File: config.mk
export PLATFORM = asap7
export DESIGN_NAME = mux16to8_sel_ctrl
export DESIGN_NICKNAME = d
export VERILOG_FILES = /design/src/rtl/mux_ctrl_pkg.sv /design/src/rtl/mux_settle_timer.sv /design/src/rtl/mux16to8_sel_ctrl.sv
export SDC_FILE = /design/constraint.sdc
export NUM_CORES = 1
export LEC_CHECK = 0
export BUFFER_PORTS_ARGS = -buffer_cell BUFx2_ASAP7_75t_R
export CAP_MARGIN = 0
export CORE_AREA = 0.5 0.5 4.6 4.8
export CORNER = BC
export DETAILED_ROUTE_END_ITERATION = 6
export DIE_AREA = 0 0 5.1 5.3
export GPL_ROUTABILITY_DRIVEN = 1
export PLACE_DENSITY = 0.7
export SLEW_MARGIN = 40
export SYNTH_ARGS = -nofsm -noshare
export SYNTH_HDL_FRONTEND = slang
export SYNTH_SLANG_ARGS = --single-unit
export TNS_END_PERCENT = 20
File: constraint.sdc
# times in ps, capacitances in fF
create_clock -name clk -period 446 [get_ports clk]
set_clock_uncertainty 10 [all_clocks]
set_input_delay 22.3 -clock clk [delete_from_list [all_inputs] [get_ports clk]]
set_output_delay 22.3 -clock clk [all_outputs]
set_load 2 [all_outputs]
File: src/rtl/mux_ctrl_pkg.sv
// ---------------------------------------------------------------------------
// mux_ctrl_pkg
// Shared types and constants for the 16-to-8 mux sequencing controller.
//   mux_ctrl_state_t : controller FSM state encoding (IDLE / SETTLE / PRESENT)
//   SEL_BANK0/1      : mux select values for source bank 0 (D0) and bank 1 (D1)
//   STAT_W           : width of the optional statistics counters
//   stat_inc()       : saturating increment for the statistics counters
// Optional build macro affecting users of this package: MUX16TO8_CTRL_STATS_EN
// ---------------------------------------------------------------------------
package mux_ctrl_pkg;

  typedef enum logic [1:0] {
    IDLE    = 2'd0,
    SETTLE  = 2'd1,
    PRESENT = 2'd2
  } mux_ctrl_state_t;

  localparam logic SEL_BANK0 = 1'b0;
  localparam logic SEL_BANK1 = 1'b1;

  localparam int STAT_W = 16;

  // Counters stick at all-ones instead of wrapping.
  function automatic logic [STAT_W-1:0] stat_inc(input logic [STAT_W-1:0] v);
    return (&v) ? v : v + 1'b1;
  endfunction

endpackage

File: src/rtl/mux_settle_timer.sv
// ---------------------------------------------------------------------------
// mux_settle_timer
// Counts the settle window after a mux select toggle.
//   clk    : clock, rising edge
//   rst    : synchronous active-high reset
//   load_i : a select toggle is being committed this cycle; start a new window
//   dec_i  : window in progress; count down
//   done_o : window complete. With SETTLE_CYC=0 it is asserted on load so the
//            controller can skip the settle state entirely.
// ---------------------------------------------------------------------------
module mux_settle_timer
  import mux_ctrl_pkg::*;
#(
  parameter int SETTLE_CYC = 2
) (
  input  logic clk,
  input  logic rst,
  input  logic load_i,
  input  logic dec_i,
  output logic done_o
);

  localparam int CW = (SETTLE_CYC > 0) ? $clog2(SETTLE_CYC + 1) : 1;
  // The first settle cycle is the one following the load, so the window
  // ends when the counter reaches zero after SETTLE_CYC-1 decrements.
  localparam logic [CW-1:0] LOAD_VAL = (SETTLE_CYC > 0) ? CW'(SETTLE_CYC - 1) : '0;

  logic [CW-1:0] cnt_q, cnt_d;

  // NOTE: every combinational output gets a default first, so no path leaves it unassigned (no latch).
  always_comb begin
    cnt_d = cnt_q;
    if (load_i) begin
      cnt_d = LOAD_VAL;
    end else if (dec_i && (cnt_q != '0)) begin
      cnt_d = cnt_q - 1'b1;
    end
  end

  // NOTE: state registers use non-blocking assignment so all flops update together at the edge.
  always_ff @(posedge clk) begin
    if (rst) begin
      cnt_q <= '0;
    end else begin
      cnt_q <= cnt_d;
    end
  end

  assign done_o = load_i ? (SETTLE_CYC == 0) : (cnt_q == '0);

endmodule

File: src/rtl/mux16to8_sel_ctrl.sv
// ---------------------------------------------------------------------------
// mux16to8_sel_ctrl
// Sequencing controller for the 16-to-8 selection mux. Arbitrates two source
// banks onto the shared mux, holds sel stable for SETTLE_CYC cycles after a
// toggle, then offers the result downstream with a valid/ready handshake.
//   clk           : clock, rising edge
//   rst           : synchronous active-high reset
//   req_valid[1:0]: bank i has data on its mux inputs
//   req_ready[1:0]: one-hot transfer strobe back to bank i
//   sel           : registered mux select (0 = bank 0, 1 = bank 1)
//   out_valid     : mux output settled and valid
//   out_ready     : consumer accepts
//   out_src       : bank currently presented (same as sel)
//   stat_xfers    : saturating transfer count       (MUX16TO8_CTRL_STATS_EN)
//   stat_switches : saturating select toggle count  (MUX16TO8_CTRL_STATS_EN)
// Build option: define MUX16TO8_CTRL_STATS_EN to add the statistics outputs.
// ---------------------------------------------------------------------------
module mux16to8_sel_ctrl
  import mux_ctrl_pkg::*;
#(
  parameter int SETTLE_CYC = 2,
  parameter int HOLD_MAX   = 4
) (
  input  logic       clk,
  input  logic       rst,
  input  logic [1:0] req_valid,
  output logic [1:0] req_ready,
  output logic       sel,
  output logic       out_valid,
  input  logic       out_ready,
  output logic       out_src
`ifdef MUX16TO8_CTRL_STATS_EN
  ,
  output logic [STAT_W-1:0] stat_xfers,
  output logic [STAT_W-1:0] stat_switches
`endif
);

  localparam int BW = $clog2(HOLD_MAX + 1);
  localparam logic [BW-1:0] BURST_MAX = BW'(HOLD_MAX);

  mux_ctrl_state_t state_q, state_d;
  logic            sel_q, sel_d;
  logic [BW-1:0]   burst_q, burst_d, burst_sat;

  logic cur_v, oth_v;
  logic xfer;
  logic arb_en, arb_stay, arb_switch;
  logic settle_done;

  assign cur_v = req_valid[sel_q];
  assign oth_v = req_valid[~sel_q];

  // Burst count including the transfer happening this cycle; arbitration
  // must see it so that the HOLD_MAX-th transfer already yields the bank.
  assign burst_sat = (xfer && (burst_q != BURST_MAX)) ? burst_q + 1'b1 : burst_q;

  // Arbitration points: IDLE, and PRESENT on a transfer or when the
  // presented bank drops its request without one.
  assign arb_en     = (state_q == IDLE) ||
                      ((state_q == PRESENT) && (xfer || !cur_v));
  assign arb_stay   = cur_v && ((burst_sat < BURST_MAX) || !oth_v);
  assign arb_switch = arb_en && !arb_stay && oth_v;

  mux_settle_timer #(
    .SETTLE_CYC (SETTLE_CYC)
  ) u_settle (
    .clk    (clk),
    .rst    (rst),
    .load_i (arb_switch),
    .dec_i  (state_q == SETTLE),
    .done_o (settle_done)
  );

  // State register
  always_ff @(posedge clk) begin
    if (rst) begin
      state_q <= IDLE;
      sel_q   <= SEL_BANK0;
      burst_q <= '0;
    end else begin
      state_q <= state_d;
      sel_q   <= sel_d;
      burst_q <= burst_d;
    end
  end

  // Next-state logic
  always_comb begin
    state_d = state_q;
    sel_d   = sel_q;
    burst_d = burst_sat;
    unique case (state_q)
      IDLE, PRESENT: begin
        if (arb_en) begin
          if (arb_stay) begin
            state_d = PRESENT;
          end else if (arb_switch) begin
            sel_d   = ~sel_q;
            burst_d = '0;
            state_d = settle_done ? PRESENT : SETTLE;
          end else begin
            state_d = IDLE;
          end
        end
      end
      SETTLE: begin
        if (settle_done) state_d = PRESENT;
      end
      default: state_d = IDLE;
    endcase
  end

  // Output logic
  always_comb begin
    out_valid = (state_q == PRESENT) && cur_v;
    xfer      = out_valid && out_ready;
    req_ready = 2'b00;
    if (xfer) begin
      req_ready = (sel_q == SEL_BANK1) ? 2'b10 : 2'b01;
    end
  end

  assign sel     = sel_q;
  assign out_src = sel_q;

`ifdef MUX16TO8_CTRL_STATS_EN
  logic [STAT_W-1:0] xfers_q, switches_q;

  always_ff @(posedge clk) begin
    if (rst) begin
      xfers_q    <= '0;
      switches_q <= '0;
    end else begin
      if (xfer)       xfers_q    <= stat_inc(xfers_q);
      if (arb_switch) switches_q <= stat_inc(switches_q);
    end
  end

  assign stat_xfers    = xfers_q;
  assign stat_switches = switches_q;
`endif

endmodule

# Word-level counts from Yosys, hierarchy flattened
# Index checks and enable logic that the tools add are counted.
[classes]
add_sub_neg = 2
n_mul = 0
div_mod_pow = 0
magnitude_cmp = 3
eq_ne = 5
shift = 0
mux = 20
bitwise = 2
reduce_logical = 22
[ops]
columns = ["op", "n"]
rows = [
  ["3-bit 2-to-1 mux", 5],
  ["2-bit 2-to-1 mux", 7],
  ["1-bit logical AND", 8],
  ["1-bit 2-to-1 mux", 7],
  ["2-bit zero test", 2],
  ["1-bit by 2-bit < comparator with 1-bit output (second input constant)", 2],
  ["2-bit inequality test (second input constant)", 2],
  ["2-bit one-hot mux with 2 select lines", 1],
  ["4-bit AND reduction", 1],
  ["2-bit nonzero test", 2],
  ["2-bit OR reduction", 2],
  ["3-bit by 1-bit adder with 3-bit output (second input constant)", 1],
  ["1-bit zero test", 3],
  ["1-bit logical OR", 3],
  ["3-bit < comparator (second input constant)", 1],
  ["3-bit inequality test (second input constant)", 1],
  ["2-bit by 1-bit equality test with 1-bit output (second input constant)", 1],
  ["2-bit equality test (second input constant)", 1],
  ["1-bit inverter", 2],
  ["2-bit AND reduction", 1],
  ["2-bit by 1-bit subtractor with 2-bit output (second input constant)", 1],
]
[totals]
ff_bits = 8
latch_bits = 0
ramBits = 0
rom_bits = 0
output_inout_bits = 5
word_cells = 59
n_memories = 0

# Longest topological paths before layout
# Gate-level depths: netlist of run 1.
[logic_depth]
word_depth = 18
ltp_mapped = 6
ltp_nobuf = 6

# Hierarchy
# From an unflattened synthesis of run 1, not the netlist that was laid out.
[unflattened]
hier_cells = 64
area_unflattened_um2 = 7.698
[by_module_without_submodules]
columns = ["module", "n_inst", "cells_each", "area_per_inst_um2", "seq_area_each_um2"]
rows = [
  ["mux16to8_sel_ctrl", 1, 54, 6.371, 1.750],
  ["mux_settle_timer", 1, 10, 1.327, 0.583],
]

# Worst setup path before layout of run 1
# OpenSTA, ideal clock, no wires.
[synth_path]
kind = "register to register"
start = "register sel_q, in the netlist out_src"
end = "register burst_q[1]"
setup_time_ps = 15.4
arrival_time_ps = 181.7
t_required_ps = 420.6
path_slack_ps = 239.0
stages_incl_launch_ff = 7
n_path_buf = 0
period_less_slack_ps = 207.0
cell_sequence = "DFFHQNx1 -> AND2x4 -> AO21x2 -> OA211x2 -> AO211x2 -> NAND2x2 -> AND4x2"
[synth_between]
elab_chain_len = 16
elab_cells_between_ends = 23
cone_classes = "1 x order compare; 9 x mux; 13 x reduce/logical"
[synth_rtl]
columns = ["element", "line", "rtl"]
rows = [
  ["from (decl)", "mux16to8_sel_ctrl.sv:43", "logic sel_q, sel_d;"],
  ["from (signal assigned)", "mux16to8_sel_ctrl.sv:83", "sel_q <= sel_d;"],
  ["1-bit 2-to-1 mux (not written as such) (2 in a row)", "mux16to8_sel_ctrl.sv:51", "assign cur_v = req_valid[sel_q];"],
  ["1-bit logical AND", "mux16to8_sel_ctrl.sv:116", "out_valid = (state_q == PRESENT) && cur_v;"],
  ["1-bit logical AND", "mux16to8_sel_ctrl.sv:117", "xfer = out_valid && out_ready;"],
  ["1-bit logical AND", "mux16to8_sel_ctrl.sv:56", "assign burst_sat = (xfer && (burst_q != BURST_MAX)) ? burst_q + 1'b1 : burst_q;"],
  ["3-bit 2-to-1 mux", "mux16to8_sel_ctrl.sv:56", ""],
  ["3-bit < comparator", "mux16to8_sel_ctrl.sv:62", "assign arb_stay = cur_v && ((burst_sat < BURST_MAX) || !oth_v);"],
  ["1-bit logical OR", "mux16to8_sel_ctrl.sv:62", ""],
  ["1-bit logical AND", "mux16to8_sel_ctrl.sv:62", ""],
  ["1-bit zero test", "mux16to8_sel_ctrl.sv:63", "assign arb_switch = arb_en && !arb_stay && oth_v;"],
  ["1-bit logical AND (2 in a row)", "mux16to8_sel_ctrl.sv:63", ""],
  ["3-bit 2-to-1 mux", "mux16to8_sel_ctrl.sv:98", "end else if (arb_switch) begin"],
  ["3-bit 2-to-1 mux", "mux16to8_sel_ctrl.sv:96", "if (arb_stay) begin"],
  ["3-bit 2-to-1 mux", "mux16to8_sel_ctrl.sv:95", "if (arb_en) begin"],
  ["3-bit 2-to-1 mux (*)", "mux16to8_sel_ctrl.sv:93", "unique case (state_q)"],
  ["to (signal assigned)", "mux16to8_sel_ctrl.sv:84", "burst_q <= burst_d;"],
  ["to (decl)", "mux16to8_sel_ctrl.sv:44", "logic [BW-1:0] burst_q, burst_d, burst_sat;"],
]
# Mark *: on every way between the ends. The rest lies on a longest branch, timed or not. The select of a mux whose other input is x is not followed.
# A chain may end at the register's enable or synchronous reset.

# Final worst setup path of run 1
[layout_path]
start = "register sel_q, in the netlist out_src"
end = "output req_ready[1]"
[layout_between]
elab_chain_len = 5
elab_cells_between_ends = 6
cone_classes = "4 x mux; 2 x reduce/logical"
[layout_rtl]
columns = ["element", "line", "rtl"]
rows = [
  ["1-bit 2-to-1 mux (not written as such) (2 in a row)", "mux16to8_sel_ctrl.sv:51", ""],
  ["1-bit logical AND", "mux16to8_sel_ctrl.sv:116", ""],
  ["1-bit logical AND", "mux16to8_sel_ctrl.sv:117", ""],
  ["2-bit 2-to-1 mux (*)", "mux16to8_sel_ctrl.sv:119", "if (xfer) begin"],
  ["to (decl)", "mux16to8_sel_ctrl.sv:27", "output logic [1:0] req_ready,"],
]
# Marked as above.

==> summary.md, run 1 <==
| Metric | Value |
|---|---|
| DRT M2 WL | around 41 um |
| Inserted Diodes | 0 |
| Initial Utilization | approximately 44% |
| Power per standard cell area | slightly above 9000 mW/mm2 |
| Initial DRT Pass Iterations | 2 |
| Commonest cells in the netlist | AND3x1 (8), DFFHQNx1 (8), INVx1 (7), AOI21x1 (5) |
| Fin Setup TNS | 0 ps |
| Hold_sp | rst |
| Sequential area share after synthesis | between 30% and 40% |
| Routed vias | 547 |
| Yosys reg bits | 8 |
| CP required | 414 ps |
| Core area | 16.4 um2 |
| Slew Limit Fails | 0 |
| Post_cts resized | 0 |
| Gr usage total | between 6 and 7% |
| Crit Path Class | register to output pin |
| First-pass GRT wire length | ~190 um |
| Gr ovfl total | 0 |
| Routed WL | 111 um |
| Routed wl M3 | 56 um |
| Worst Max-Slew Pin Slew | just under 50 ps |
| Yosys cell types | 24 |
| Clk sinks | 8 |
| Pwr Total | between 0.08 and 0.09 mW |
| IO Pins | 10 |
| R2R cell count | 6 |
| Average cell area after synthesis | 0.121 um2 |
| Synthesized cell area | between 7 and 8 um2 |
| Layout Nets | 78 |
| Outcome | complete, no violations |
| Max Fanout on Critical Path | 6 |
| Antenna viol nets, final | 0 |
| Cells after Synth | 60 |
| Share of cells above drive strength 1 | between 40% and 50% |
| Final setup violating endpoints | 0 |
| Chip height | between 5 and 6 um |
| MaxCap Viol Count | 0 |
| Top_reg_cell synth | DFFHQNx1 |
| Final Cycle Share | between 50% and 60% |
| Buffers on Ports | 9 |
| Hold crit path type | primary input to register |
| DR iter-0 viols | 1 |
| Worst setup margin | between 200 and 250 ps |
| Average wire per standard cell | approximately 1.1 um |
| H-tree depth | 1 |
| Reg2Reg Setup Slack | about 240 ps |
| Synth Net Count | 65 |
| Clock-pin slew on the worst setup and hold paths | around 12 ps |
| P&R area growth vs syn | 23.1% |
| Final HPWL DP | 92 um |
| GP Congestion | 0.508 |
| Vias in the first global route | 512 |
| Tmin final | 223 ps |
| Async set or reset register ratio after synthesis | 0% |
| Clock Tree Buf Depth | 2 |
| CTS tree | done |
| Hold path cells | 3 |
| Via/cell ratio | roughly 5.4 |
| Die Wd | between 5 and 6 um |
| R2r startpoint | out_src |
| Area contributors post-synth | DFFHQNx1 (32%), AND3x1 (9.6%), AOI21x1 (8.0%) |
| Arr. time, crit path | roughly 190 ps |
| Hold EP | u_settle.cnt_q[0] |
| Pre-CTS setup slack | roughly 230 ps |
| Pin count of the biggest net entering global routing | 7 |
| Top achievable clock speed | roughly 4500 MHz |
| Worst setup EP type | output pin |
| Die Area | 27.0 um2 |
| CTS buffer count | 3 |
| Final hold violations | 0 |
| Worst slew margin | 84.9% |
| Later-pin clock latency in the skew report | 28 ps |
| R2R Path End | burst_q[1] |
| Yosys warns | 1 |
| Max rail drop VDD | around 0.0015 V |
| FP Rows | 15 |
| CTS Root Cell | BUFx2 |
| Share of the synthesized area in the top cell type | 32.1% |
| Post-route DRC | 0 |
| DR WL M4 | 7 um |
| Post-synth top area cell | DFFHQNx1 |
| Critical Path Start Type | register |
| RSZ-0062 raised after global routing | false |
| Static leakage | approximately 5.1 nW |
how the worst max path moves through the flow:
stage | startpoint | end | slack, ps | depth (start not counted)
5_1_grt | out_src | req_ready[0] | 218 | 5
3_3_place_gp | out_src | burst_q[1] | 235 | 6
2_1_floorplan | out_src | burst_q[1] | 239 | 6
3_5_place_dp | out_src | burst_q[1] | 233 | 6
6_report | out_src | req_ready[1] | 223 | 5
4_1_cts | out_src | req_ready[1] | 224 | 5
logic make-up after synthesis:
kind of cell	share of synthesized area (%)
xor+xnor	2.20
buf+inv	8.02
simple gates	35.7
compound gates	22.0
flops	32.1
routing by layer:
layer  track usage [%]  share of wire [%]  up-vias
M1                   -                  -      226
M6                   0                  0        0
M2                13.4                 37      278
M3                11.1                 50       27
M5                4.33                6.3        0
M7                   0                  0        -
M4                1.59                6.3       16
repair_timing:
action	4_1_cts	5_1_grt
setup buffers	0	0
setup endpoints to repair	0	0
hold buffers	1	0
hold endpoints to repair	3	0
per-stage QoR:
stage / util, % / hold slack (ps) / instance area [um2] / instances
after floorplan: - / 24.1 / 7.28 / 60
after global placement: 52.8 / 25.9 / 8.66 / 97
after detailed placement: 52.8 / 25.9 / 8.66 / 97
after CTS: 54.6 / 6.88 / 8.95 / 101
after global routing: 54.6 / 7.63 / 8.95 / 101
final: 54.6 / 7.29 / 8.95 / 101
placed cells by master (no fill, tap or decap), types with 2 or more instances in the layout:
cell type / n
AOI21x1: 5
NOR2x1: 3
NOR3x1: 2
INVx1: 7
AO21x1: 3
DFFHQNx1: 8
BUFx2: 13
AND3x1: 8
AO21x2: 2
AND2x2: 3
OR3x1: 3
OA21x2: 2
worst max-delay path, stage by stage, from the launching register on:
cell,delay [ps]
DFFHQNx1,55
AND2x2,26
AOI21x1,21
NOR3x1,28
AND3x1,18
BUFx2,15
state kept, by name, summed over array words and instances, names as in the netlist:
register        count
out_src             1
state_q             2
u_settle.cnt_q      2
burst_q             3
power by group:
| group | switching, mW | total, mW | internal, mW | leakage, nW |
|---|---|---|---|---|
| Combinational | 0.0161 | 0.0294 | 0.0133 | 3.68 |
| Clock | 0.00930 | 0.0183 | 0.00902 | 0.130 |
| Sequential | 0.00412 | 0.0360 | 0.0319 | 1.31 |
| Total | 0.0296 | 0.0838 | 0.0542 | 5.11 |
cell type report:
type | count | area [um2]
Fill cell | 88 | 7.45
Multi-Input combinational cell | 41 | 4.36
Sequential cell | 8 | 2.33
Tap cell | 30 | 0.875
Timing Repair Buffer | 10 | 0.729
Inverter | 9 | 0.437
Clock buffer | 3 | 0.219
(Power assumes the default switching activity.)
==> inputs of run 2 (changes only) <==
--- a/config.mk
+++ b/config.mk
@@ -12,7 +12,7 @@
 export DETAILED_ROUTE_END_ITERATION = 6
 export DIE_AREA = 0 0 5.1 5.3
 export GPL_ROUTABILITY_DRIVEN = 1
-export PLACE_DENSITY = 0.7
+export PLACE_DENSITY = 0.72
 export SLEW_MARGIN = 40
 export SYNTH_ARGS = -nofsm -noshare
 export SYNTH_HDL_FRONTEND = slang
==> constraint.sdc (replaced) <==
# times in ps, capacitances in fF
create_clock -name clk -period 180 [get_ports clk]
set_clock_uncertainty 10 [all_clocks]
set_input_delay 9 -clock clk [delete_from_list [all_inputs] [get_ports clk]]
set_output_delay 9 -clock clk [all_outputs]
set_load 2 [all_outputs]
==> run 2 against run 1 <==
Against the previous run:
- the run now ends with negative setup slack unresolved
- critical endpoint is now burst_q[1]
- final area up 21%
- hold slack worse by 0.98 ps
- clock-buffer cell count up 1
- critical path type is now register to register
- sequential share of layout area down 4.4 points
- via count up 9.0%
==> summary.md, run 2 (synthesis gave the netlist of run 1 again) <==
| Metric | Value |
|---|---|
| Hold WS | 6.31 ps (was 7.29 ps) |
| M3 Use GR | 14.6% (was 11.1%) |
| Reg2Reg Setup Slack | -22 ps (was 238 ps) |
| Clock Tree Buf Depth | 2 (unchanged) |
| Chip height | 5.30 um (unchanged) |
| Design area | 10.8 um2 (was 8.95 um2) |
| M2 Use GR | 13.1% (was 13.4%) |
| Worst setup margin | -21.6 ps (was 223 ps) |
| IO Pins | 10 (unchanged) |
| Final Cycle Share | 112% |
| Antenna viol nets, final | 0 (unchanged) |
| Largest reg by FF count | burst_q (unchanged) |
| RSZ-0062 raised after global routing | true (was false) |
| Largest registers | burst_q (3), state_q (2), u_settle.cnt_q (2) (unchanged) |
| Final setup violating endpoints | 10 (was 0) |
| Power per standard cell area | 23,800 mW/mm2 (was 9360 mW/mm2) |
| CP required | 189 ps (was 414 ps) |
| Buf/Inv on CP | 1 (unchanged) |
| Top achievable clock speed | 4960 MHz |
| Cells after DPL | 110 (was 97) |
| H-tree depth | 1 (unchanged) |
| Top delay family on crit path | compound AO/OA/AOI/OAI gates (was simple AND/OR/NAND/NOR gates) |
| CTS tree | done (unchanged) |
| Worst Max-Slew Pin Slew | 34.7 ps (was 48.2 ps) |
| Failing checks | negative setup slack |
| Static leakage | 7.15 nW (was 5.11 nW) |
| GR peak layer | M3 (was M2) |
| Worst-path cell chain | BUFx3 > AND2x4 > AO21x2 > OA211x2 > AO211x2 > NAND2x2 > AND4x2 (was AND2x2 > AOI21x1 > NOR3x1 > AND3x1 > BUFx2) |
| Slowest cell delay on critical path | 46 ps (was 55 ps) |
| Largest register FFs | 3 (unchanged) |
| Gr ovfl total | 0 (unchanged) |
| Routed vias | 596 (was 547) |
| Crit Path Class | register to register (was register to output pin) |
| Inserted Diodes | 0 (unchanged) |
| Vias in the first global route | 596 (was 512) |
| CTS Root Cell | BUFx2 (unchanged) |
| Most frequent cells in the layout | BUFx3 (16), BUFx2 (13), AND3x1 (7), INVx1 (7), DFFHQNx1 (7) (was BUFx2 (13), AND3x1 (8), DFFHQNx1 (8)) |
| Post-route DRC | 0 (unchanged) |
| Via/cell ratio | 5.01 (was 5.42) |
| Initial Utilization | 44.4% (unchanged) |
| Leading cell type in the layout, fill and taps excluded | BUFx3 (was BUFx2) |
| Buffers on Ports | 9 (unchanged) |
| Average wire per standard cell | 1.03 um (was 1.10 um) |
| Finished Layout Cells | 119 (was 101) |
| Later-pin clock latency in the skew report | 27 ps (was 28 ps) |
| Critical Path Start Type | register (unchanged) |
| Pre-CTS setup slack | -19.2 ps (was 233 ps) |
| MaxCap Viol Count | 0 (unchanged) |
| Die Area | 27.0 um2 (unchanged) |
| Post-DP Area | 9.81 um2 (was 8.66 um2) |
| Gr usage total | 6.63% (was 6.16%) |
| Clock-pin slew on the worst setup and hold paths | 12 ps (about the same) |
| Post-layout util | 66.0% (was 54.6%) |
| Worst setup EP type | register (was output pin) |
| Core area | 16.4 um2 (unchanged) |
| Worst slew margin | 89.2% (was 84.9%) |
| Fin Setup TNS | -113 ps (was 0 ps) |
| CTS buffer count | 3 (unchanged) |
| Tmin final | between 200 and 250 ps |
| Share of cells above drive strength 1 | 56.2% (was 40.8%) |
| Crit-path slowest cell | DFFHQNx2 (was DFFHQNx1) |
| M4 Use GR | 1.77% (was 1.59%) |
| GP Congestion | 0.486 (was 0.508) |
| First-pass GRT wire length | 210 um (was 190 um) |
| Max Fanout on Critical Path | 5 (was 6) |
| Hold crit path type | primary input to register (unchanged) |
| Die Wd | 5.10 um (unchanged) |
| Pin count of the biggest net entering global routing | 6 (was 7) |
| Max rail drop VDD | 0.00542 V (was 0.00145 V) |
| Initial DRT Pass Iterations | 4 (was 2) |
| Outcome | finished with violations (was complete, no violations) |
| Final hold violations | 0 (unchanged) |
| DR iter-0 viols | 18 (was 1) |
| Routed WL | 122 um (was 111 um) |
| Slew Limit Fails | 0 (unchanged) |
| Layout Nets | 95 (was 78) |
| Final HPWL DP | 101 um (was 92 um) |
| Pwr Total | 0.257 mW (was 0.0838 mW) |
| Arr. time, crit path | 211 ps (was 191 ps) |
| FP Rows | 15 (unchanged) |
| Clk sinks | 8 (unchanged) |
| P&R area growth vs syn | 48.7% (was 23.1%) |
==> run 2: power by group <==
group / switching [mW] / leakage [nW] / internal, mW
registers: 0.00635 / 1.35 / 0.0795
clock network: 0.0229 / 0.174 / 0.0293
logic: 0.0538 / 5.63 / 0.0653
==> run 2: path summary, 6_finish.rpt <==
| check | from | endpoint | depth (start not counted) |
|---|---|---|---|
| worst min-delay path | rst | state_q[0] | 4 |
| worst max-delay path | out_src | burst_q[1] | 7 |
| worst max register to register | out_src | burst_q[1] | 7 |
| worst min register to register | u_settle.cnt_q[1] | u_settle.cnt_q[1] | 2 |
==> run 2: what timing repair did <==
item / 4_1_cts / 5_1_grt
gates resized for setup: 5 / 0
hold buffers: 2 / 0
pin swaps: 6 / 2
setup buffers: 4 / 0
endpoints found under the setup margin: 10 / 10
hold endpoints to repair: 3 / 0
==> run 2: worst reg2reg max path, stage by stage, from the launching register on <==
cell and delay [ps]:
DFFHQNx2 46, BUFx3 18, AND2x4 12, AO21x2 20, OA211x2 27, AO211x2 21
NAND2x2 13, AND4x2 26
==> run 2: layer usage <==
metal	wire length, um	vias up	share of wire, %
M3	65	22	53
M4	10	3	8.2
M2	45	311	37
M7	0	-	0
M5	2	0	1.6
M6	0	0	0
M1	-	260	-
==> run 2: area by class of cell <==
cell class | instances | area [um2]
clock buffer | 4 | 0.292
fill | 91 | 5.58
inverter | 9 | 0.452
multi-input combinational | 41 | 4.51
sequential | 8 | 2.35
tap | 30 | 0.875
timing repair buffer | 27 | 2.35
